[src/rtl/mc_pkg.sv]
// Shared encodings for the multicycle MIPS main controller: opcodes,
// ALU/PC select codes, FSM states and the per-state control decode.
package mc_pkg;

  localparam logic [5:0] OP_RTYPE = 6'b000000;
  localparam logic [5:0] OP_LW    = 6'b100011;
  localparam logic [5:0] OP_SW    = 6'b101011;
  localparam logic [5:0] OP_BEQ   = 6'b000100;
  localparam logic [5:0] OP_J     = 6'b000010;
  localparam logic [5:0] OP_ADDI  = 6'b001000;
  localparam logic [5:0] FUNC_JR  = 6'b001000;

  localparam logic [1:0] ALUOP_ADD  = 2'b00;
  localparam logic [1:0] ALUOP_SUB  = 2'b01;
  localparam logic [1:0] ALUOP_FUNC = 2'b10;

  localparam logic [1:0] SRCB_REG    = 2'b00;
  localparam logic [1:0] SRCB_FOUR   = 2'b01;
  localparam logic [1:0] SRCB_IMM    = 2'b10;
  localparam logic [1:0] SRCB_IMM_SH = 2'b11;

  localparam logic [1:0] PCSRC_ALU    = 2'b00;
  localparam logic [1:0] PCSRC_ALUOUT = 2'b01;
  localparam logic [1:0] PCSRC_JUMP   = 2'b10;
  localparam logic [1:0] PCSRC_REGA   = 2'b11;

  typedef enum logic [3:0] {
    ST_RESET     = 4'd0,
    ST_FETCH     = 4'd1,
    ST_DECODE    = 4'd2,
    ST_MEM_ADDR  = 4'd3,
    ST_MEM_RD    = 4'd4,
    ST_MEM_WB    = 4'd5,
    ST_MEM_WR    = 4'd6,
    ST_R_EXEC    = 4'd7,
    ST_R_WB      = 4'd8,
    ST_JR        = 4'd9,
    ST_BRANCH    = 4'd10,
    ST_JUMP      = 4'd11,
    ST_ADDI_EXEC = 4'd12,
    ST_ADDI_WB   = 4'd13
  } state_t;

  // Moore part of the control word; ir_write and the FETCH pc_write are
  // qualified by mem_ready in the top and are not part of this decode.
  typedef struct packed {
    logic       pc_write;
    logic       pc_write_cond;
    logic       i_or_d;
    logic       mem_read;
    logic       mem_write;
    logic       mem_to_reg;
    logic       reg_dst;
    logic       reg_write;
    logic       alu_src_a;
    logic [1:0] alu_src_b;
    logic [1:0] alu_op;
    logic [1:0] pc_source;
  } ctrl_t;

  localparam ctrl_t CTRL_IDLE = '0;

  function automatic ctrl_t ctrl_decode(input state_t s);
    ctrl_t c;
    c = CTRL_IDLE;
    case (s)
      ST_FETCH: begin
        c.mem_read  = 1'b1;
        c.alu_src_b = SRCB_FOUR;
        c.alu_op    = ALUOP_ADD;
        c.pc_source = PCSRC_ALU;
      end
      ST_DECODE: begin
        c.alu_src_b = SRCB_IMM_SH;
        c.alu_op    = ALUOP_ADD;
      end
      ST_MEM_ADDR, ST_ADDI_EXEC: begin
        c.alu_src_a = 1'b1;
        c.alu_src_b = SRCB_IMM;
        c.alu_op    = ALUOP_ADD;
      end
      ST_MEM_RD: begin
        c.mem_read = 1'b1;
        c.i_or_d   = 1'b1;
      end
      ST_MEM_WB: begin
        c.reg_write  = 1'b1;
        c.mem_to_reg = 1'b1;
      end
      ST_MEM_WR: begin
        c.mem_write = 1'b1;
        c.i_or_d    = 1'b1;
      end
      ST_R_EXEC: begin
        c.alu_src_a = 1'b1;
        c.alu_src_b = SRCB_REG;
        c.alu_op    = ALUOP_FUNC;
      end
      ST_R_WB: begin
        c.reg_write = 1'b1;
        c.reg_dst   = 1'b1;
        c.alu_op    = ALUOP_FUNC;
      end
      ST_JR: begin
        c.pc_write  = 1'b1;
        c.pc_source = PCSRC_REGA;
      end
      ST_BRANCH: begin
        c.alu_src_a     = 1'b1;
        c.alu_src_b     = SRCB_REG;
        c.alu_op        = ALUOP_SUB;
        c.pc_write_cond = 1'b1;
        c.pc_source     = PCSRC_ALUOUT;
      end
      ST_JUMP: begin
        c.pc_write  = 1'b1;
        c.pc_source = PCSRC_JUMP;
      end
      ST_ADDI_WB: begin
        c.reg_write = 1'b1;
      end
      default: c = CTRL_IDLE;
    endcase
    return c;
  endfunction

endpackage

[src/rtl/mc_main_ctrl_if.sv]
// Controller <-> datapath bundle. master = controller, slave = datapath.
interface mc_main_ctrl_if;
  logic [5:0] opcode;
  logic [5:0] funct;
  logic       zero;
  logic       mem_ready;
  logic       pc_write;
  logic       pc_write_cond;
  logic       i_or_d;
  logic       mem_read;
  logic       mem_write;
  logic       ir_write;
  logic       mem_to_reg;
  logic       reg_dst;
  logic       reg_write;
  logic       alu_src_a;
  logic [1:0] alu_src_b;
  logic [1:0] alu_op;
  logic [1:0] pc_source;
  logic       mem_timeout;
  logic [3:0] state;

  modport master (
    input  opcode, funct, zero, mem_ready,
    output pc_write, pc_write_cond, i_or_d, mem_read, mem_write, ir_write,
           mem_to_reg, reg_dst, reg_write, alu_src_a, alu_src_b, alu_op,
           pc_source, mem_timeout, state
  );

  modport slave (
    output opcode, funct, zero, mem_ready,
    input  pc_write, pc_write_cond, i_or_d, mem_read, mem_write, ir_write,
           mem_to_reg, reg_dst, reg_write, alu_src_a, alu_src_b, alu_op,
           pc_source, mem_timeout, state
  );
endinterface

[src/rtl/mc_wait_timer.sv]
// Counts consecutive not-ready cycles in a memory-wait state and flags
// expiry on the last allowed cycle. MEM_TIMEOUT = 0 never expires.
module mc_wait_timer #(
  parameter int MEM_TIMEOUT = 16
) (
  input  logic clk,
  input  logic rst,
  input  logic i_wait_state,
  input  logic i_mem_ready,
  output logic o_expire
);
  localparam int CNT_W = (MEM_TIMEOUT > 2) ? $clog2(MEM_TIMEOUT) : 1;
  localparam logic [CNT_W-1:0] CNT_LAST = CNT_W'((MEM_TIMEOUT > 0) ? (MEM_TIMEOUT - 1) : 0);

  logic [CNT_W-1:0] r_count;
  logic             w_expire;

  // Expire when the count sits on its last value and memory is still busy.
  always_comb begin
    w_expire = 1'b0;
    if ((MEM_TIMEOUT > 0) && i_wait_state && !i_mem_ready && (r_count == CNT_LAST)) begin
      w_expire = 1'b1;
    end else begin
      w_expire = 1'b0;
    end
  end

  // Any exit from the wait (ready, expiry, other state) restarts the count.
  always_ff @(posedge clk or posedge rst) begin
    if (rst) begin
      r_count <= '0;
    end else if (!i_wait_state || i_mem_ready || w_expire) begin
      r_count <= '0;
    end else begin
      r_count <= r_count + CNT_W'(1);
    end
  end

  assign o_expire = w_expire;
endmodule

[src/rtl/mc_main_ctrl.sv]
// Main control FSM of the multicycle MIPS datapath. Control outputs are
// registered decodes of the state being entered; only the FETCH
// ir_write/pc_write strobe follows mem_ready in the same cycle.
module mc_main_ctrl
  import mc_pkg::*;
#(
  parameter int MEM_TIMEOUT = 16
) (
  input logic          clk,
  input logic          rst,
  mc_main_ctrl_if.master bus
);
  state_t r_state;
  state_t w_next_state;
  ctrl_t  r_ctrl;
  logic   r_mem_timeout;
  logic   w_wait_state;
  logic   w_expire;
  logic   w_fetch_load;

  assign w_wait_state = (r_state == ST_FETCH) || (r_state == ST_MEM_RD) || (r_state == ST_MEM_WR);

  mc_wait_timer #(.MEM_TIMEOUT(MEM_TIMEOUT)) u_wait_timer (
    .clk          (clk),
    .rst          (rst),
    .i_wait_state (w_wait_state),
    .i_mem_ready  (bus.mem_ready),
    .o_expire     (w_expire)
  );

  // Next-state selection; a timeout abandons the access and refetches.
  always_comb begin
    w_next_state = r_state;
    if (w_expire) begin
      w_next_state = ST_FETCH;
    end else begin
      case (r_state)
        ST_RESET:  w_next_state = ST_FETCH;
        ST_FETCH: begin
          if (bus.mem_ready) w_next_state = ST_DECODE;
          else               w_next_state = ST_FETCH;
        end
        ST_DECODE: begin
          case (bus.opcode)
            OP_LW, OP_SW: w_next_state = ST_MEM_ADDR;
            OP_RTYPE:     w_next_state = ST_R_EXEC;
            OP_BEQ:       w_next_state = ST_BRANCH;
            OP_J:         w_next_state = ST_JUMP;
            OP_ADDI:      w_next_state = ST_ADDI_EXEC;
            default:      w_next_state = ST_FETCH;
          endcase
        end
        ST_MEM_ADDR: begin
          if (bus.opcode == OP_LW) w_next_state = ST_MEM_RD;
          else                     w_next_state = ST_MEM_WR;
        end
        ST_MEM_RD: begin
          if (bus.mem_ready) w_next_state = ST_MEM_WB;
          else               w_next_state = ST_MEM_RD;
        end
        ST_MEM_WR: begin
          if (bus.mem_ready) w_next_state = ST_FETCH;
          else               w_next_state = ST_MEM_WR;
        end
        ST_R_EXEC: begin
          if (bus.funct == FUNC_JR) w_next_state = ST_JR;
          else                      w_next_state = ST_R_WB;
        end
        ST_ADDI_EXEC: w_next_state = ST_ADDI_WB;
        default:      w_next_state = ST_FETCH;
      endcase
    end
  end

  // State register with the control word decoded for the incoming state.
  always_ff @(posedge clk or posedge rst) begin
    if (rst) begin
      r_state       <= ST_RESET;
      r_ctrl        <= CTRL_IDLE;
      r_mem_timeout <= 1'b0;
    end else begin
      r_state       <= w_next_state;
      r_ctrl        <= ctrl_decode(w_next_state);
      r_mem_timeout <= w_expire;
    end
  end

  assign w_fetch_load = (r_state == ST_FETCH) && bus.mem_ready;

  assign bus.pc_write      = r_ctrl.pc_write | w_fetch_load;
  assign bus.ir_write      = w_fetch_load;
  assign bus.pc_write_cond = r_ctrl.pc_write_cond;
  assign bus.i_or_d        = r_ctrl.i_or_d;
  assign bus.mem_read      = r_ctrl.mem_read;
  assign bus.mem_write     = r_ctrl.mem_write;
  assign bus.mem_to_reg    = r_ctrl.mem_to_reg;
  assign bus.reg_dst       = r_ctrl.reg_dst;
  assign bus.reg_write     = r_ctrl.reg_write;
  assign bus.alu_src_a     = r_ctrl.alu_src_a;
  assign bus.alu_src_b     = r_ctrl.alu_src_b;
  assign bus.alu_op        = r_ctrl.alu_op;
  assign bus.pc_source     = r_ctrl.pc_source;
  assign bus.mem_timeout   = r_mem_timeout;
  assign bus.state         = r_state;
endmodule

[src/flat_wrapper.sv]
// flat-port wrapper written by rule: the top's interface ports become plain ports
module mc_main_ctrl_flat import mc_pkg::*;
#(
  parameter int MEM_TIMEOUT = 16
)
  (clk, rst, bus_opcode, bus_funct, bus_zero, bus_mem_ready, bus_pc_write, bus_pc_write_cond, bus_i_or_d, bus_mem_read, bus_mem_write, bus_ir_write, bus_mem_to_reg, bus_reg_dst, bus_reg_write, bus_alu_src_a, bus_alu_src_b, bus_alu_op, bus_pc_source, bus_mem_timeout, bus_state);
  mc_main_ctrl_if bus_i ();
  input logic clk;
  input logic rst;
  input wire logic [$bits(bus_i.opcode)-1:0] bus_opcode;
  input wire logic [$bits(bus_i.funct)-1:0] bus_funct;
  input wire logic [$bits(bus_i.zero)-1:0] bus_zero;
  input wire logic [$bits(bus_i.mem_ready)-1:0] bus_mem_ready;
  output wire logic [$bits(bus_i.pc_write)-1:0] bus_pc_write;
  output wire logic [$bits(bus_i.pc_write_cond)-1:0] bus_pc_write_cond;
  output wire logic [$bits(bus_i.i_or_d)-1:0] bus_i_or_d;
  output wire logic [$bits(bus_i.mem_read)-1:0] bus_mem_read;
  output wire logic [$bits(bus_i.mem_write)-1:0] bus_mem_write;
  output wire logic [$bits(bus_i.ir_write)-1:0] bus_ir_write;
  output wire logic [$bits(bus_i.mem_to_reg)-1:0] bus_mem_to_reg;
  output wire logic [$bits(bus_i.reg_dst)-1:0] bus_reg_dst;
  output wire logic [$bits(bus_i.reg_write)-1:0] bus_reg_write;
  output wire logic [$bits(bus_i.alu_src_a)-1:0] bus_alu_src_a;
  output wire logic [$bits(bus_i.alu_src_b)-1:0] bus_alu_src_b;
  output wire logic [$bits(bus_i.alu_op)-1:0] bus_alu_op;
  output wire logic [$bits(bus_i.pc_source)-1:0] bus_pc_source;
  output wire logic [$bits(bus_i.mem_timeout)-1:0] bus_mem_timeout;
  output wire logic [$bits(bus_i.state)-1:0] bus_state;
  assign bus_i.opcode = bus_opcode;
  assign bus_i.funct = bus_funct;
  assign bus_i.zero = bus_zero;
  assign bus_i.mem_ready = bus_mem_ready;
  assign bus_pc_write = bus_i.pc_write;
  assign bus_pc_write_cond = bus_i.pc_write_cond;
  assign bus_i_or_d = bus_i.i_or_d;
  assign bus_mem_read = bus_i.mem_read;
  assign bus_mem_write = bus_i.mem_write;
  assign bus_ir_write = bus_i.ir_write;
  assign bus_mem_to_reg = bus_i.mem_to_reg;
  assign bus_reg_dst = bus_i.reg_dst;
  assign bus_reg_write = bus_i.reg_write;
  assign bus_alu_src_a = bus_i.alu_src_a;
  assign bus_alu_src_b = bus_i.alu_src_b;
  assign bus_alu_op = bus_i.alu_op;
  assign bus_pc_source = bus_i.pc_source;
  assign bus_mem_timeout = bus_i.mem_timeout;
  assign bus_state = bus_i.state;
  mc_main_ctrl #(.MEM_TIMEOUT(MEM_TIMEOUT)) u_core (.clk(clk), .rst(rst), .bus(bus_i));
endmodule
[config.mk]
export PLATFORM = asap7
export DESIGN_NAME = mc_main_ctrl_flat
export DESIGN_NICKNAME = d
export VERILOG_FILES = /design/src/rtl/mc_pkg.sv /design/src/rtl/mc_main_ctrl_if.sv /design/src/rtl/mc_wait_timer.sv /design/src/rtl/mc_main_ctrl.sv /design/src/flat_wrapper.sv
export SDC_FILE = /design/constraint.sdc
export NUM_CORES = 1
export LEC_CHECK = 0
export BUFFER_PORTS_ARGS = -buffer_cell BUFx4_ASAP7_75t_R
export CAP_MARGIN = 20
export CORE_MARGIN = 3
export CORE_UTILIZATION = 58
export CORNER = TC
export DETAILED_ROUTE_END_ITERATION = 7
export GPL_TIMING_DRIVEN = 0
export PLACE_DENSITY = 0.84
export SLEW_MARGIN = 20
export SYNTH_ARGS = -nofsm -noshare
export SYNTH_HDL_FRONTEND = slang
export SYNTH_HIERARCHICAL = 1
export SYNTH_MINIMUM_KEEP_SIZE = 0
export SYNTH_SLANG_ARGS = --single-unit
[constraint.sdc]
# times in ps, capacitances in fF
create_clock -name clk -period 910 [get_ports clk]
set_input_delay 91 -clock clk [delete_from_list [all_inputs] [get_ports clk]]
set_output_delay 91 -clock clk [all_outputs]
set_load 0.5 [all_outputs]
After elaboration in Yosys (flattened, before gate mapping)
Cells that the tools add are included.

Bits in registers: 24. Bits of input ports: 16. Output and inout port bits: 21. Word-level logic and storage cells: 84.

$add $sub $neg: 1. Equal/unequal tests: 27. Mux-type cells: 22. Bitwise gates (word level): 1. Reduce and logical (&&, ||, !) cells: 18.

Operator list (number): $eq A4 B4 Y1 const B (8); $eq A4 B3 Y1 const B (7); $pmux W4 S7 (1); $pmux W4 S5 (1); $eq A4 B2 Y1 const B (4); $eq A6 B4 Y1 const B (2); $eq A6 B6 Y1 const B (2); $mux W1 (12); $pmux W2 S3 (2); $reduce_or A2 Y1 (6); $eq A4 B1 Y1 const B (2); $mux W4 (2); $eq A6 B2 Y1 const B (1); $eq A6 B3 Y1 const B (1); $logic_not A6 Y1 (1); $add A4 B1 Y4 const B (1); $logic_or A1 B1 Y1 (4); $mux W2 (2); $pmux W2 S2 (1); $reduce_or A4 Y1 (1); $logic_and A1 B1 Y1 (3); $mux W3 (1); $reduce_or A3 Y1 (1); $logic_not A1 Y1 (2); $or A1 B1 Y1 (1).

Logic depth before layout (Yosys ltp)
Gate-level depths: netlist of run 1.

Depth in word-level cells: 10. Mapped depth: 14.

Hierarchy
The synthesis of run 1 kept the hierarchy.

Modules (own cells, without submodules): mc_main_ctrl (times used 1, cells an instance 127, area each 16.752 um^2, seq. area each 6.823 um^2); mc_wait_timer (times used 1, cells an instance 19, area each 2.814 um^2, seq. area each 1.516 um^2).

Worst setup path before layout of run 1
Ideal clock, no wire load.

Path type: register to register. From: register u_core.r_state[2], in the netlist u_core/bus.state[2]. To: register u_core.r_ctrl (netlist bit u_core/bus.mem_read). Data arrival time: 332.7 ps. Required time: 891.2 ps. Slack: 558.4 ps. Stages on the path, launching flop included: 14. Buffers on the path: 1. Cells stage by stage: DFFASRHQNx1 > INVx2 > AND2x2 > AO21x1 > AND2x2 > INVx1 > OR4x1 > INVx2 > AOI221x1 > AND4x2 > BUFx6f > INVx6 > OA211x2 > OA21x2.

Longest elaborated chain between the ends: 10. Elaborated cells between the ends (all ways): 18. Those cells by class: eq/ne (9); mux (4); reduce/logical (5).

Ends and longest elaborated chain: from (decl) (line mc_main_ctrl.sv:13) `state_t r_state;`; from (signal assigned) (line mc_main_ctrl.sv:82) `r_state <= w_next_state;`; $eq A4 B1 Y1 / $eq A4 B3 Y1 (equally long branches) (line mc_main_ctrl.sv:21) `assign w_wait_state = (r_state == ST_FETCH) || (r_state == ST_MEM_RD) || (r_state == ST_MEM_WR);`; $logic_or A1 B1 Y1 (line mc_main_ctrl.sv:21); $logic_or A1 B1 Y1 * (line mc_main_ctrl.sv:21); via u_core.w_wait_state (line mc_main_ctrl.sv:17) `logic w_wait_state;`; $logic_and A1 B1 Y1 * (2 in a row) (line mc_wait_timer.sv:21) `if ((MEM_TIMEOUT > 0) && i_wait_state && !i_mem_ready && (r_count == CNT_LAST)) begin`; $mux W1 * (line mc_wait_timer.sv:21); via u_core.w_expire (line mc_main_ctrl.sv:18) `logic w_expire;`; $mux W4 * (line mc_main_ctrl.sv:34) `if (w_expire) begin`; via u_core.w_next_state[0] (line mc_main_ctrl.sv:14) `state_t w_next_state;`; $eq A4 B1 Y1 / $eq A4 B3 Y1 (equally long branches) (line mc_pkg.sv:66) `case (s)`; $reduce_or A2 Y1 (no source line) *; $mux W1 * (line mc_pkg.sv:66); to (signal assigned) (line mc_main_ctrl.sv:83) `r_ctrl <= ctrl_decode(w_next_state);`; to (decl) (line mc_main_ctrl.sv:15) `ctrl_t r_ctrl;`.

Mark *: on every way through the listed nets, which the timed path passes. The rest lies on a longest branch.

Worst setup path after layout of run 1
Ends and elaborated chain as after synthesis.

==> metrics.cfg, run 1 <==
[outcome]
status = finished clean

[cells_and_area]
antenna_cells = 0
drive_gt1_share_pct = 42.6
area_growth_syn_to_layout_pct = 29.7
final_cells = 244
nets = 221
fill_cells = 165

[critical_path]
end_kind = flip-flop
r2r_slack_ps = 528
crit_type = flip-flop to flip-flop
arrival_ps = 419
slowest_stage = DFFASRHQNx1
required_ps = 947
cpPeakStageDelay_ps = 86
worstPathCellList = INVx2 > AND2x2 > AO21x1 > AND2x2 > INVx1 > OR4x1 > INVx2 > AOI221x1 > AND4x2 > BUFx6f > INVx6 > OA211x2 > OA21x2
cp_max_fo = 8
ff2ff_path_depth = 13
start_kind = flip-flop

[synth]
synth_compound_area_share_pct = 13.4
synth.avg_cell_area_um2 = 0.134
post_synth_fa_ha_maj_area_fraction_pct = 0
syn_area_um2 = 19.6
synth_cells = 146
yosys.cell_types.count = 38
yosysWarnings = 34
yosys.area_share.xor_xnor_pct = 3.35
ys_ff_latch = 22
ys_seq_area_share_pct = 42.6
synthSimpleGateAreaFrac_pct = 28.1
synth_comb_area_leader = simple AND/OR/NAND/NOR gates

[placed_design]
routabilityCongestion = 0.515
port-buffer-count = 34
dp.cells = 240
dp_hpwl_um = 357

[power_and_ir_drop]
leakage_nw = 20.1
p_total_mw = 0.138
power_density_mw_per_mm2 = 5460
ir_drop_mv = 3.25

[routing]
drt_pre_antenna_iters = 3
avgViaCountPerCell = 5.83
via_count = 1423
wl_per_cell_um = 1.69
routed_wl_um = 412
antenna_left = 0
drc = 0
drt-initial-drc-count = 35

[global_route]
grt_pass1_vias = 1350
grt_overflow = 0
grt_max_degree = 19
grt_pass1_wl_um = 641
track_usage_pct = 3.55

[clock_tree]
clock_sinks = 22
cts_root_buffer = BUFx2
cts_buffers = 3
clockBufferDepth = 2
cts_resized = 0
htreeDepth = 1
cts_tree = built
clk_latency_ps = 48
postCtsSetupRepairBufs = 0
clk_pin_slew_ps = 38
hold_buffers = 0

[timing]
rsz0062_at_grt = false
final.setup_skew_ps = 4.31
hold_viol_final = 0
maxSlewViolCount = 0
timing.fmax_ghz = 2.62
worst_pin_slew_ps = 146
period_minus_slack_ps = 382
finalCritPeriodShare_pct = 42.0
fin_tns_setup_ps = 0
setup_viol = 0
relSlewSlack_pct = 54.5

[hold_path]
hp-class = input pin to asynchronous set/reset pin

[die]
core_um2 = 31.2
start_util_pct = 62.7
io_pins = 37
die_area_um2 = 139
fp.dieW_um = 11.8
die_y_um = 11.8
row_count = 20

[flow_run]
maxCapViolations = 0

==> cells in the final DEF, fill, tap and decap left out <==
| master | instances |
|---|---|
| INVx1 | 25 |
| AND3x4 | 1 |
| OA21x2 | 3 |
| OR2x2 | 4 |
| AND2x2 | 15 |
| INVx6 | 1 |
| BUFx6f | 3 |
| NOR2x1 | 3 |
| INVx3 | 5 |
| AO32x1 | 1 |
| AND4x2 | 1 |
| OR4x1 | 5 |
| AOI211x1 | 2 |
| NAND2x1 | 4 |
| XOR2x2 | 2 |
| OR3x1 | 3 |
| AO21x2 | 2 |
| OR5x1 | 2 |
| OA211x2 | 3 |
| BUFx4 | 34 |
| AO22x1 | 1 |
| OAI21x1 | 2 |
| AOI22x1 | 1 |
| BUFx4f | 1 |
| AO21x1 | 5 |
| INVx2 | 4 |
| AND4x1 | 2 |
| DFFASRHQNx1 | 22 |
| AO22x2 | 1 |
| XNOR2x2 | 1 |
| AND3x2 | 1 |
| OR2x6 | 1 |
| BUFx2 | 4 |
| TIEHIx1 | 22 |
| AND3x1 | 13 |
| AND5x1 | 1 |
| AOI221x1 | 1 |
| NOR3x1 | 1 |
| XNOR2x1 | 1 |
==> cell families after synthesis <==
logic type / count (synthesis)
simple gates: 57
buf+inv: 39
compound gates: 22
flops: 22
xor+xnor: 4
other cells: 2
==> critical path, delay by kind of cell (launching register included) <==
kind / cells / cell delay (ps)
and+or+nand+nor: 4 / 115
DFF: 1 / 86
AOI/OAI and AO/OA: 4 / 83
buffers and inverters: 5 / 83
==> worst paths after layout <==
kind / end / start
setup / recovery: u_core/bus.mem_read / u_core/bus.state[2]
hold / removal: u_core/u_wait_timer/r_count[1] / rst
setup reg to reg: u_core/bus.mem_read / u_core/bus.state[2]
hold reg to reg: u_core/u_wait_timer/r_count[2] / u_core/u_wait_timer/r_count[2]
max in group asynchronous: u_core/bus.state[0] / rst
min in group clk: u_core/u_wait_timer/r_count[2] / u_core/u_wait_timer/r_count[2]
==> routing by layer <==
layer	share of wire (%)	wire, µm	GRT usage (%)	up-vias
M5	7.8	32	1.79	2
M6	0	0	0	0
M1	-	-	-	567
M3	47	192	6.77	85
M7	0	0	0	-
M4	13	54	2.34	20
M2	32	132	6.63	749
==> synthesized netlist by cell type <==
| master | instances | share of area, % |
|---|---|---|
| AND3x2 | 1 | 0.52 |
| AND3x4 | 1 | 1.0 |
| BUFx2 | 1 | 0.37 |
| OA21x2 | 3 | 1.6 |
| NAND2x1 | 4 | 1.8 |
| OAI21x1 | 2 | 1.2 |
| XNOR2x1 | 1 | 0.89 |
| AOI22x1 | 1 | 0.75 |
| AO22x2 | 1 | 0.75 |
| OA211x2 | 3 | 1.8 |
| XNOR2x2 | 1 | 0.82 |
| NOR2x1 | 3 | 1.3 |
| INVx3 | 4 | 1.5 |
| INVx1 | 25 | 5.6 |
| AND4x2 | 1 | 0.60 |
| OR2x2 | 4 | 1.8 |
| BUFx6f | 3 | 2.2 |
| AO32x1 | 1 | 0.60 |
| OR5x1 | 2 | 1.2 |
| AND3x1 | 13 | 5.8 |
| AO21x1 | 5 | 2.2 |
| NOR3x1 | 1 | 0.82 |
| AND5x1 | 1 | 0.60 |
| XOR2x2 | 2 | 1.6 |
| AO21x2 | 2 | 1.0 |
| OR2x6 | 1 | 0.89 |
| DFFASRHQNx1 | 22 | 43 |
| INVx6 | 1 | 0.60 |
| AOI211x1 | 2 | 1.8 |
| AND4x1 | 2 | 1.0 |
| TIEHIx1 | 2 | 0.45 |
| INVx2 | 4 | 1.2 |
| BUFx4f | 1 | 0.60 |
| AO22x1 | 1 | 0.67 |
| OR3x1 | 3 | 1.3 |
| AOI221x1 | 1 | 1.0 |
| AND2x2 | 15 | 6.7 |
| OR4x1 | 5 | 2.6 |
==> power by group <==
part | switching [mW] | internal, mW | total [mW]
clock network | 0.00882 | 0.00389 | 0.0127
registers | 0.00415 | 0.0323 | 0.0364
logic | 0.0413 | 0.0480 | 0.0893
==> through the flow <==
step	util [%]	setup WS (ps)	cell area (µm²)	hold WS [ps]
after floorplan	-	558	20.4	69.0
after global placement	80.4	537	25.1	70.9
after detailed placement	80.4	536	25.1	72.4
after CTS	81.3	530	25.4	46.2
after global routing	81.3	518	25.4	45.5
final	81.3	528	25.4	46.5
==> final cells by class <==
class	instances	area (µm²)	share of cell area, %
clock buffers	3	0.219	0.862
flip-flops and latches	22	8.34	32.9
plain buffers	5	0.627	2.47
clock inverters	1	0.0729	0.287
tie cells	22	0.962	3.79
multi-input cells	83	8.78	34.6
inverters	34	1.74	6.84
repair buffers	34	3.47	13.7
well taps	40	1.17	4.60
Power figures use the tool's default switching activity.
==> run 2: changes to the inputs <==
--- a/config.mk
+++ b/config.mk
@@ -8,11 +8,11 @@
 export BUFFER_PORTS_ARGS = -buffer_cell BUFx4_ASAP7_75t_R
 export CAP_MARGIN = 20
 export CORE_MARGIN = 3
-export CORE_UTILIZATION = 58
+export CORE_UTILIZATION = 54
 export CORNER = TC
 export DETAILED_ROUTE_END_ITERATION = 7
 export GPL_TIMING_DRIVEN = 0
-export PLACE_DENSITY = 0.84
+export PLACE_DENSITY = 0.79
 export SLEW_MARGIN = 20
 export SYNTH_ARGS = -nofsm -noshare
 export SYNTH_HDL_FRONTEND = slang
==> constraint.sdc (replaced) <==
# times in ps, capacitances in fF
create_clock -name clk -period 387 [get_ports clk]
set_input_delay 38.7 -clock clk [delete_from_list [all_inputs] [get_ports clk]]
set_output_delay 38.7 -clock clk [all_outputs]
set_load 0.5 [all_outputs]
==> run 2 against run 1 <==
  * Final cell count up 2.9%
  * Largest cell class unchanged
  * Critical path type unchanged
  * Cell area is 2.1% higher
  * Largest power group unchanged
  * Setup slack worse by 510 ps
==> metrics.cfg, run 2 (synthesized netlist as in run 1, its figures left out) <==
[cells_and_area]
fill_cells = 194  ; was 165
multi_input_area_um2 = 8.78  ; unchanged
drive_gt1_share_pct = 44.0  ; was 42.6%
area_growth_syn_to_layout_pct = 32.4  ; was 29.7%
nets = 226  ; was 221
layout_common_cells = BUFx4 (34), INVx1 (25), DFFASRHQNx1 (22), TIEHIx1 (22), AND2x2 (15)  ; unchanged
layout_commonest_cell = BUFx4  ; unchanged
antenna_cells = 0  ; unchanged
area.sequential_um2 = 8.34  ; unchanged

[global_route]
track_usage_pct = 3.55  ; about the same
grt_overflow = 0  ; unchanged
grt_pass1_wl_um = 676  ; was 641 µm
grt_pass1_vias = 1386  ; was 1350
grt_max_degree = 19  ; unchanged

[die]
io_pins = 37  ; unchanged
row_count = 21  ; was 20
start_util_pct = 57.6  ; was 62.7%
die_area_um2 = 144  ; was 139 µm²
core_um2 = 34.0  ; was 31.2 µm²
fp.dieW_um = 12.0  ; was 11.8 µm
die_y_um = 12.0  ; was 11.8 µm

[timing]
timing.final.ws_setup_ps = 19.4  ; was 528 ps
fin_tns_setup_ps = 0  ; unchanged
relSlewSlack_pct = 53.8  ; was 54.5%
rsz0062_at_grt = false  ; unchanged
final.setup_skew_ps = 4.19  ; was 4.31 ps
setup_viol = 0  ; unchanged
finalCritPeriodShare_pct = 95.0  ; was 42.0%
timing.fmax_ghz = 2.72  ; was 2.62 GHz
worst_pin_slew_ps = 148  ; was 146 ps
maxSlewViolCount = 0  ; unchanged
hold_viol_final = 0  ; unchanged
period_minus_slack_ps = 368  ; was 382 ps

[routing]
routed_wl_um = 430  ; was 412 µm
wl_per_cell_um = 1.71  ; was 1.69 µm
antenna_left = 0  ; unchanged
avgViaCountPerCell = 5.86  ; was 5.83
drt_pre_antenna_iters = 2  ; was 3
drt-initial-drc-count = 71  ; was 35
via_count = 1470  ; was 1423
drc = 0  ; unchanged

[critical_path]
crit_type = flip-flop to flip-flop  ; unchanged
required_ps = 419  ; was 947 ps
arrival_ps = 400  ; was 419 ps
start_kind = flip-flop  ; unchanged
cp_max_fo = 8  ; unchanged
end_kind = flip-flop  ; unchanged

[clock_tree]
clock_sinks = 22  ; unchanged
htreeDepth = 1  ; unchanged
cts_buffers = 3  ; unchanged
cts_resized = 0  ; unchanged
clk_pin_slew_ps = 38  ; about the same
cts_root_buffer = BUFx2  ; unchanged
cts_tree = built  ; unchanged
clockBufferDepth = 2  ; unchanged
clk_latency_ps = 48  ; about the same

[placed_design]
dp_hpwl_um = 359  ; was 357 µm
routabilityCongestion = 0.513  ; was 0.515
dp_slack_ps = 13.4  ; was 536 ps
port-buffer-count = 34  ; unchanged

[flow_run]
maxCapViolations = 0  ; unchanged

[hold_path]
hp-class = input pin to asynchronous set/reset pin  ; unchanged

[outcome]
status = finished clean  ; unchanged

[power_and_ir_drop]
p_total_mw = 0.329  ; was 0.138 mW
ir_drop_mv = 3.70  ; was 3.25 mV
leakage_nw = 21.1  ; was 20.1 nW
power_density_mw_per_mm2 = 12700  ; was 5460 mW/mm²

-- run 2: layout make-up --
class                   instances  area share, %
multi-input cells              83           33.9
clock buffers                   3          0.844
repair buffers                 39           15.3
plain buffers                   5           2.42
clock inverters                 1          0.281
well taps                      42           4.73
tie cells                      22           3.71
flip-flops and latches         22           32.2
inverters                      34           6.70
-- run 2: power by group --
part / leakage, nW / switching, mW / internal [mW]
clock: 0.281 / 0.0212 / 0.00916
combinational: 17.5 / 0.0987 / 0.115
sequential: 3.31 / 0.00927 / 0.0759
-- run 2: worst paths after layout --
check	from	slack (ps)	cells past startpoint	end
worst max-delay path	u_core/bus.state[0]	19	13	u_core/bus.alu_src_b[0]
worst min-delay path	rst	10	3	u_core/u_wait_timer/r_count[3]
worst max register to register	u_core/bus.state[0]	19	13	u_core/bus.alu_src_b[0]
worst min register to register	u_core/u_wait_timer/r_count[2]	69	2	u_core/u_wait_timer/r_count[2]
max in group asynchronous	rst	313	3	u_core/bus.state[3]
min in group clk	bus_mem_ready	19	3	u_core/u_wait_timer/r_count[1]
-- run 2: per-stage QoR --
step / utilization (%) / cell area, µm² / hold WS (ps) / instances
5_1_grt: 76.2 / 25.9 / 8.98 / 251
2_1_floorplan: - / 20.4 / 26.2 / 166
6_report: 76.2 / 25.9 / 10.5 / 251
3_3_place_gp: 74.0 / 25.1 / 53.1 / 242
4_1_cts: 75.0 / 25.5 / 10.8 / 247
3_5_place_dp: 74.0 / 25.1 / 53.6 / 242
-- run 2: layer usage --
layer	wire [µm]	vias to the layer above	track usage (%)
M7	0	-	0
M1	-	576	-
M2	127	747	6.40
M4	56	29	2.00
M3	208	118	7.14
M5	37	0	1.87
M6	0	0	0
-- run 2: critical path, cell delays in order (launching register included) --
cell and delay (ps):
DFFASRHQNx1 67, BUFx6f 26, INVx3 12, AND2x2 24
AO21x1 19, AND2x2 24, INVx1 9, OR4x1 38
INVx2 13, BUFx6f 19, AO21x2 27, INVx2 20
NAND2x1 18, AND4x1 32
-- run 2: timing repair --
| item | 4_1_cts | 5_1_grt |
|---|---|---|
| setup endpoints to repair | 0 | 2 |
| hold buffers | 1 | 0 |
| setup buffers | 0 | 4 |
| hold endpoints to repair | 4 | 0 |
==> run 3: changes to the inputs <==
--- a/config.mk
+++ b/config.mk
@@ -5,14 +5,15 @@
 export SDC_FILE = /design/constraint.sdc
 export NUM_CORES = 1
 export LEC_CHECK = 0
+export ABC_AREA = 1
 export BUFFER_PORTS_ARGS = -buffer_cell BUFx4_ASAP7_75t_R
 export CAP_MARGIN = 20
 export CORE_MARGIN = 3
-export CORE_UTILIZATION = 54
+export CORE_UTILIZATION = 56
 export CORNER = TC
 export DETAILED_ROUTE_END_ITERATION = 7
 export GPL_TIMING_DRIVEN = 0
-export PLACE_DENSITY = 0.79
+export PLACE_DENSITY = 0.8
 export SLEW_MARGIN = 20
 export SYNTH_ARGS = -nofsm -noshare
 export SYNTH_HDL_FRONTEND = slang
==> run 3 against run 2 <==
  * Combinational power is 60% higher
  * Clock-buffer cell count unchanged
  * Clock skew rose by 0.23 ps
  * Setup slack lost 19 ps
  * Sequential share of layout area down 7.0 points
  * Cell area is 28% higher
  * Non-clock buffer count rose by 22
  * Clock power fell by 14%
  * Core utilization increased by 4.6 points
  * Area after synthesis increased by 26%
==> metrics.cfg, run 3 <==
[global_route]
grt_pass1_wl_um = 759  ; was 676 µm
grt_pass1_vias = 1660  ; was 1386
grt_overflow = 0  ; unchanged
grt_max_degree = 19  ; unchanged
track_usage_pct = 3.59  ; was 3.55%

[cells_and_area]
final_area_um2 = 33.1  ; was 25.9 µm²
antenna_cells = 0  ; unchanged
area_growth_syn_to_layout_pct = 33.9  ; was 32.4%
area.sequential_um2 = 8.34  ; unchanged
layout_commonest_cell = BUFx4  ; unchanged
final_core_util_pct = 80.9  ; was 76.2%
layout_common_cells = BUFx4 (35), INVx1 (34), BUFx3 (25), NOR2x1 (25), NAND2x1 (24)  ; was BUFx4 (34), INVx1 (25), DFFASRHQNx1 (22), TIEHIx1 (22), AND2x2 (15)
nets = 294  ; was 226
fill_cells = 224  ; was 194
multi_input_area_um2 = 13.3  ; was 8.78 µm²
final_cells = 322  ; was 251
drive_gt1_share_pct = 37.0  ; was 44.0%

[synth]
synth_comb_area_leader = simple AND/OR/NAND/NOR gates  ; unchanged
syn_area_um2 = 24.7  ; was 19.6 µm²
synthSimpleGateAreaFrac_pct = 41.8  ; was 28.1%
synth.avg_cell_area_um2 = 0.128  ; was 0.134 µm²
yosys.cell_types.count = 25  ; was 38
post_synth_fa_ha_maj_area_fraction_pct = 0  ; unchanged
ys_seq_area_share_pct = 33.7  ; was 42.6%
yosys.area_share.xor_xnor_pct = 0  ; was 3.35%
yosysTopAreaCellShare_pct = 33.7  ; was 42.6%
synth_common_cells = INVx1 (36), NOR2x1 (26), NAND2x1 (24)  ; was INVx1 (25), DFFASRHQNx1 (22), AND2x2 (15)
synth_largest_area_cell = DFFASRHQNx1  ; unchanged
ys.flop_type = DFFASRHQNx1  ; unchanged
yosysWarnings = 34  ; unchanged
async_reset_ff_share_pct = 100  ; unchanged
yosys-top-cells-area = DFFASRHQNx1 (34%), NOR2x1 (9.2%), NAND2x1 (8.5%)  ; was DFFASRHQNx1 (43%), AND2x2 (6.7%), AND3x1 (5.8%)
yosysMostFrequentCell = INVx1  ; unchanged
synth_cells = 193  ; was 146
ys_ff_latch = 22  ; unchanged
synth_compound_area_share_pct = 11.7  ; was 13.4%

[placed_design]
port-buffer-count = 35  ; was 34
routabilityCongestion = 0.522  ; was 0.513
dp_slack_ps = -48.5  ; was 13.4 ps
dpl_cell_area_um2 = 30.6  ; was 25.1 µm²
dp.cells = 294  ; was 242
dp_hpwl_um = 389  ; was 359 µm

[flow_run]
maxCapViolations = 0  ; unchanged

[critical_path]
required_ps = 415  ; was 419 ps
cpPeakStageDelay_ps = 86  ; was 67 ps
crit_buf_inv = 4  ; was 6
crit_type = flip-flop to flip-flop  ; unchanged
worstPathCellList = INVx6 > NOR2x2 > AND2x4 > AO21x1 > INVx2 > NOR2x2 > INVx2 > NOR3x1 > BUFx6f > AOI21x1 > NAND2x1 > NOR2x1 > NAND2x1 > NOR2x1 > NAND2x1 > NOR2x2 > NOR2x1 > NAND2x1  ; was BUFx6f > INVx3 > AND2x2 > AO21x1 > AND2x2 > INVx1 > OR4x1 > INVx2 > BUFx6f > AO21x2 > INVx2 > NAND2x1 > AND4x1
critPathTopFamily = simple AND/OR/NAND/NOR gates  ; unchanged
arrival_ps = 415  ; was 400 ps
end_kind = flip-flop  ; unchanged
start_kind = flip-flop  ; unchanged
critPathMostFrequentCell = NAND2x1
cp_max_fo = 4  ; was 8
slowest_stage = DFFASRHQNx1  ; unchanged

[power_and_ir_drop]
pwr-share-clk_pct = 5.7  ; was 9.2%
p_int_mw = 0.246  ; was 0.200 mW
power_density_mw_per_mm2 = 13900  ; was 12700 mW/mm²
pwr-share-seq_pct = 19.8  ; was 25.8%
leakage_nw = 26.7  ; was 21.1 nW
netSwitchingFraction_pct = 46.7  ; was 39.2%
ir_drop_mv = 5.40  ; was 3.70 mV
p_total_mw = 0.461  ; was 0.329 mW
combPwrFrac_pct = 74.5  ; was 64.9%
switching_power_mw = 0.215  ; was 0.129 mW

[timing]
worst_pin_slew_ps = 143  ; was 148 ps
setup_viol = 0  ; unchanged
maxSlewViolCount = 0  ; unchanged
fin_tns_setup_ps = 0  ; unchanged
hold_viol_final = 0  ; unchanged
timing.fmax_ghz = 2.59  ; was 2.72 GHz
rsz0062_at_grt = true  ; was false
timing.final.ws_setup_ps = 0.655  ; was 19.4 ps
finalCritPeriodShare_pct = 99.8  ; was 95.0%
relSlewSlack_pct = 55.4  ; was 53.8%
final.setup_skew_ps = 4.42  ; was 4.19 ps
period_minus_slack_ps = 386  ; was 368 ps
hold_slack_ps = 14.7  ; was 10.5 ps

[routing]
drt-initial-drc-count = 30  ; was 71
wl_per_cell_um = 1.38  ; was 1.71 µm
routed_wl_um = 445  ; was 430 µm
antenna_left = 0  ; unchanged
avgViaCountPerCell = 5.15  ; was 5.86
dr_wl_m4_um = 39  ; was 56 µm
m3_length_um = 214  ; was 208 µm
via_count = 1659  ; was 1470
drt_pre_antenna_iters = 3  ; was 2
wl_m2_um = 159  ; was 127 µm
drc = 0  ; unchanged

[hold_path]
hp-class = input pin to asynchronous set/reset pin  ; unchanged

[clock_tree]
clockBufferDepth = 2  ; unchanged
htreeDepth = 1  ; unchanged
cts_buffers = 3  ; unchanged
cts_root_buffer = BUFx2  ; unchanged
cts_tree = built  ; unchanged
clk_latency_ps = 46  ; was 48 ps
clock_sinks = 22  ; unchanged
clk_pin_slew_ps = 34  ; was 38 ps

[die]
die_y_um = 12.6  ; was 12.0 µm
row_count = 23  ; was 21
fp.dieW_um = 12.6  ; was 12.0 µm
io_pins = 37  ; unchanged
core_um2 = 40.9  ; was 34.0 µm²
start_util_pct = 60.4  ; was 57.6%
die_area_um2 = 160  ; was 144 µm²

[outcome]
status = finished clean  ; unchanged

-- run 3: changes by cell type after synthesis, moves of 5 or more --
| cell | delta |
|---|---|
| NOR2x1 | +23 |
| NAND2x1 | +20 |
| NAND3x1 | +13 |
| AND2x2 | -11 |
| INVx1 | +11 |
| AND3x1 | -10 |
| AOI21x1 | +10 |
| NOR2x2 | +9 |
| OAI21x1 | +9 |
| NAND2x2 | +6 |
| OR4x1 | -5 |
-- run 3: tightest hold or removal path: stages --
cell and delay [ps]:
BUFx2 15, BUFx4 24, INVx1 18
-- run 3: final timing paths --
path | depth (start not counted) | to | slack, ps | start
worst max-delay path | 18 | u_core/bus.alu_src_a | 0.7 | u_core/bus.state[1]
worst min-delay path | 3 | u_core/u_wait_timer/r_count[2] | 15 | rst
worst max register to register | 18 | u_core/bus.alu_src_a | 0.7 | u_core/bus.state[1]
worst min register to register | 3 | u_core/u_wait_timer/r_count[3] | 72 | u_core/u_wait_timer/r_count[3]
max in group asynchronous | 3 | u_core/bus.pc_source[0] | 311 | rst
min in group clk | 5 | u_core/u_wait_timer/r_count[2] | 41 | bus_mem_ready
-- run 3: routing by layer --
| metal | up-vias | global-route usage [%] | share of wire (%) |
|---|---|---|---|
| M6 | 0 | 0 | 0 |
| M2 | 863 | 7.36 | 36 |
| M5 | 0 | 2.04 | 7.0 |
| M3 | 60 | 6.93 | 48 |
| M4 | 18 | 1.20 | 8.8 |
| M7 | - | 0 | 0 |
| M1 | 718 | - | - |
-- run 3: cells by family after synthesis --
group / count (synthesis)
flops: 22
buf+inv: 51
simple gates: 92
compound gates: 26
other cells: 2
-- run 3: layout make-up --
| cell class | count | area share (%) |
|---|---|---|
| Multi-Input combinational cell | 118 | 40.3 |
| Clock buffer | 3 | 0.661 |
| Timing Repair Buffer | 60 | 17.4 |
| Tap cell | 46 | 4.05 |
| Buffer | 6 | 2.51 |
| Tie cell | 22 | 2.91 |
| Sequential cell | 22 | 25.2 |
| Inverter | 45 | 6.96 |
-- run 3: repair_timing --
action	4_1_cts	5_1_grt
hold buffers	1	0
setup buffers	12	12
endpoints found under the setup margin	11	9
pin swaps	6	7
gates resized for setup	2	2
endpoints found under the hold margin	4	0
-- run 3: power groups by stage --
stage | logic (mW) | clock network [mW] | registers, mW
2_1_floorplan | 0.231 | 0 | 0.0949
3_3_place_gp | 0.288 | 0 | 0.0960
3_5_place_dp | 0.290 | 0 | 0.0963
4_1_cts | 0.319 | 0.0267 | 0.0920
5_1_grt | 0.363 | 0.0287 | 0.0922
6_report | 0.343 | 0.0262 | 0.0913
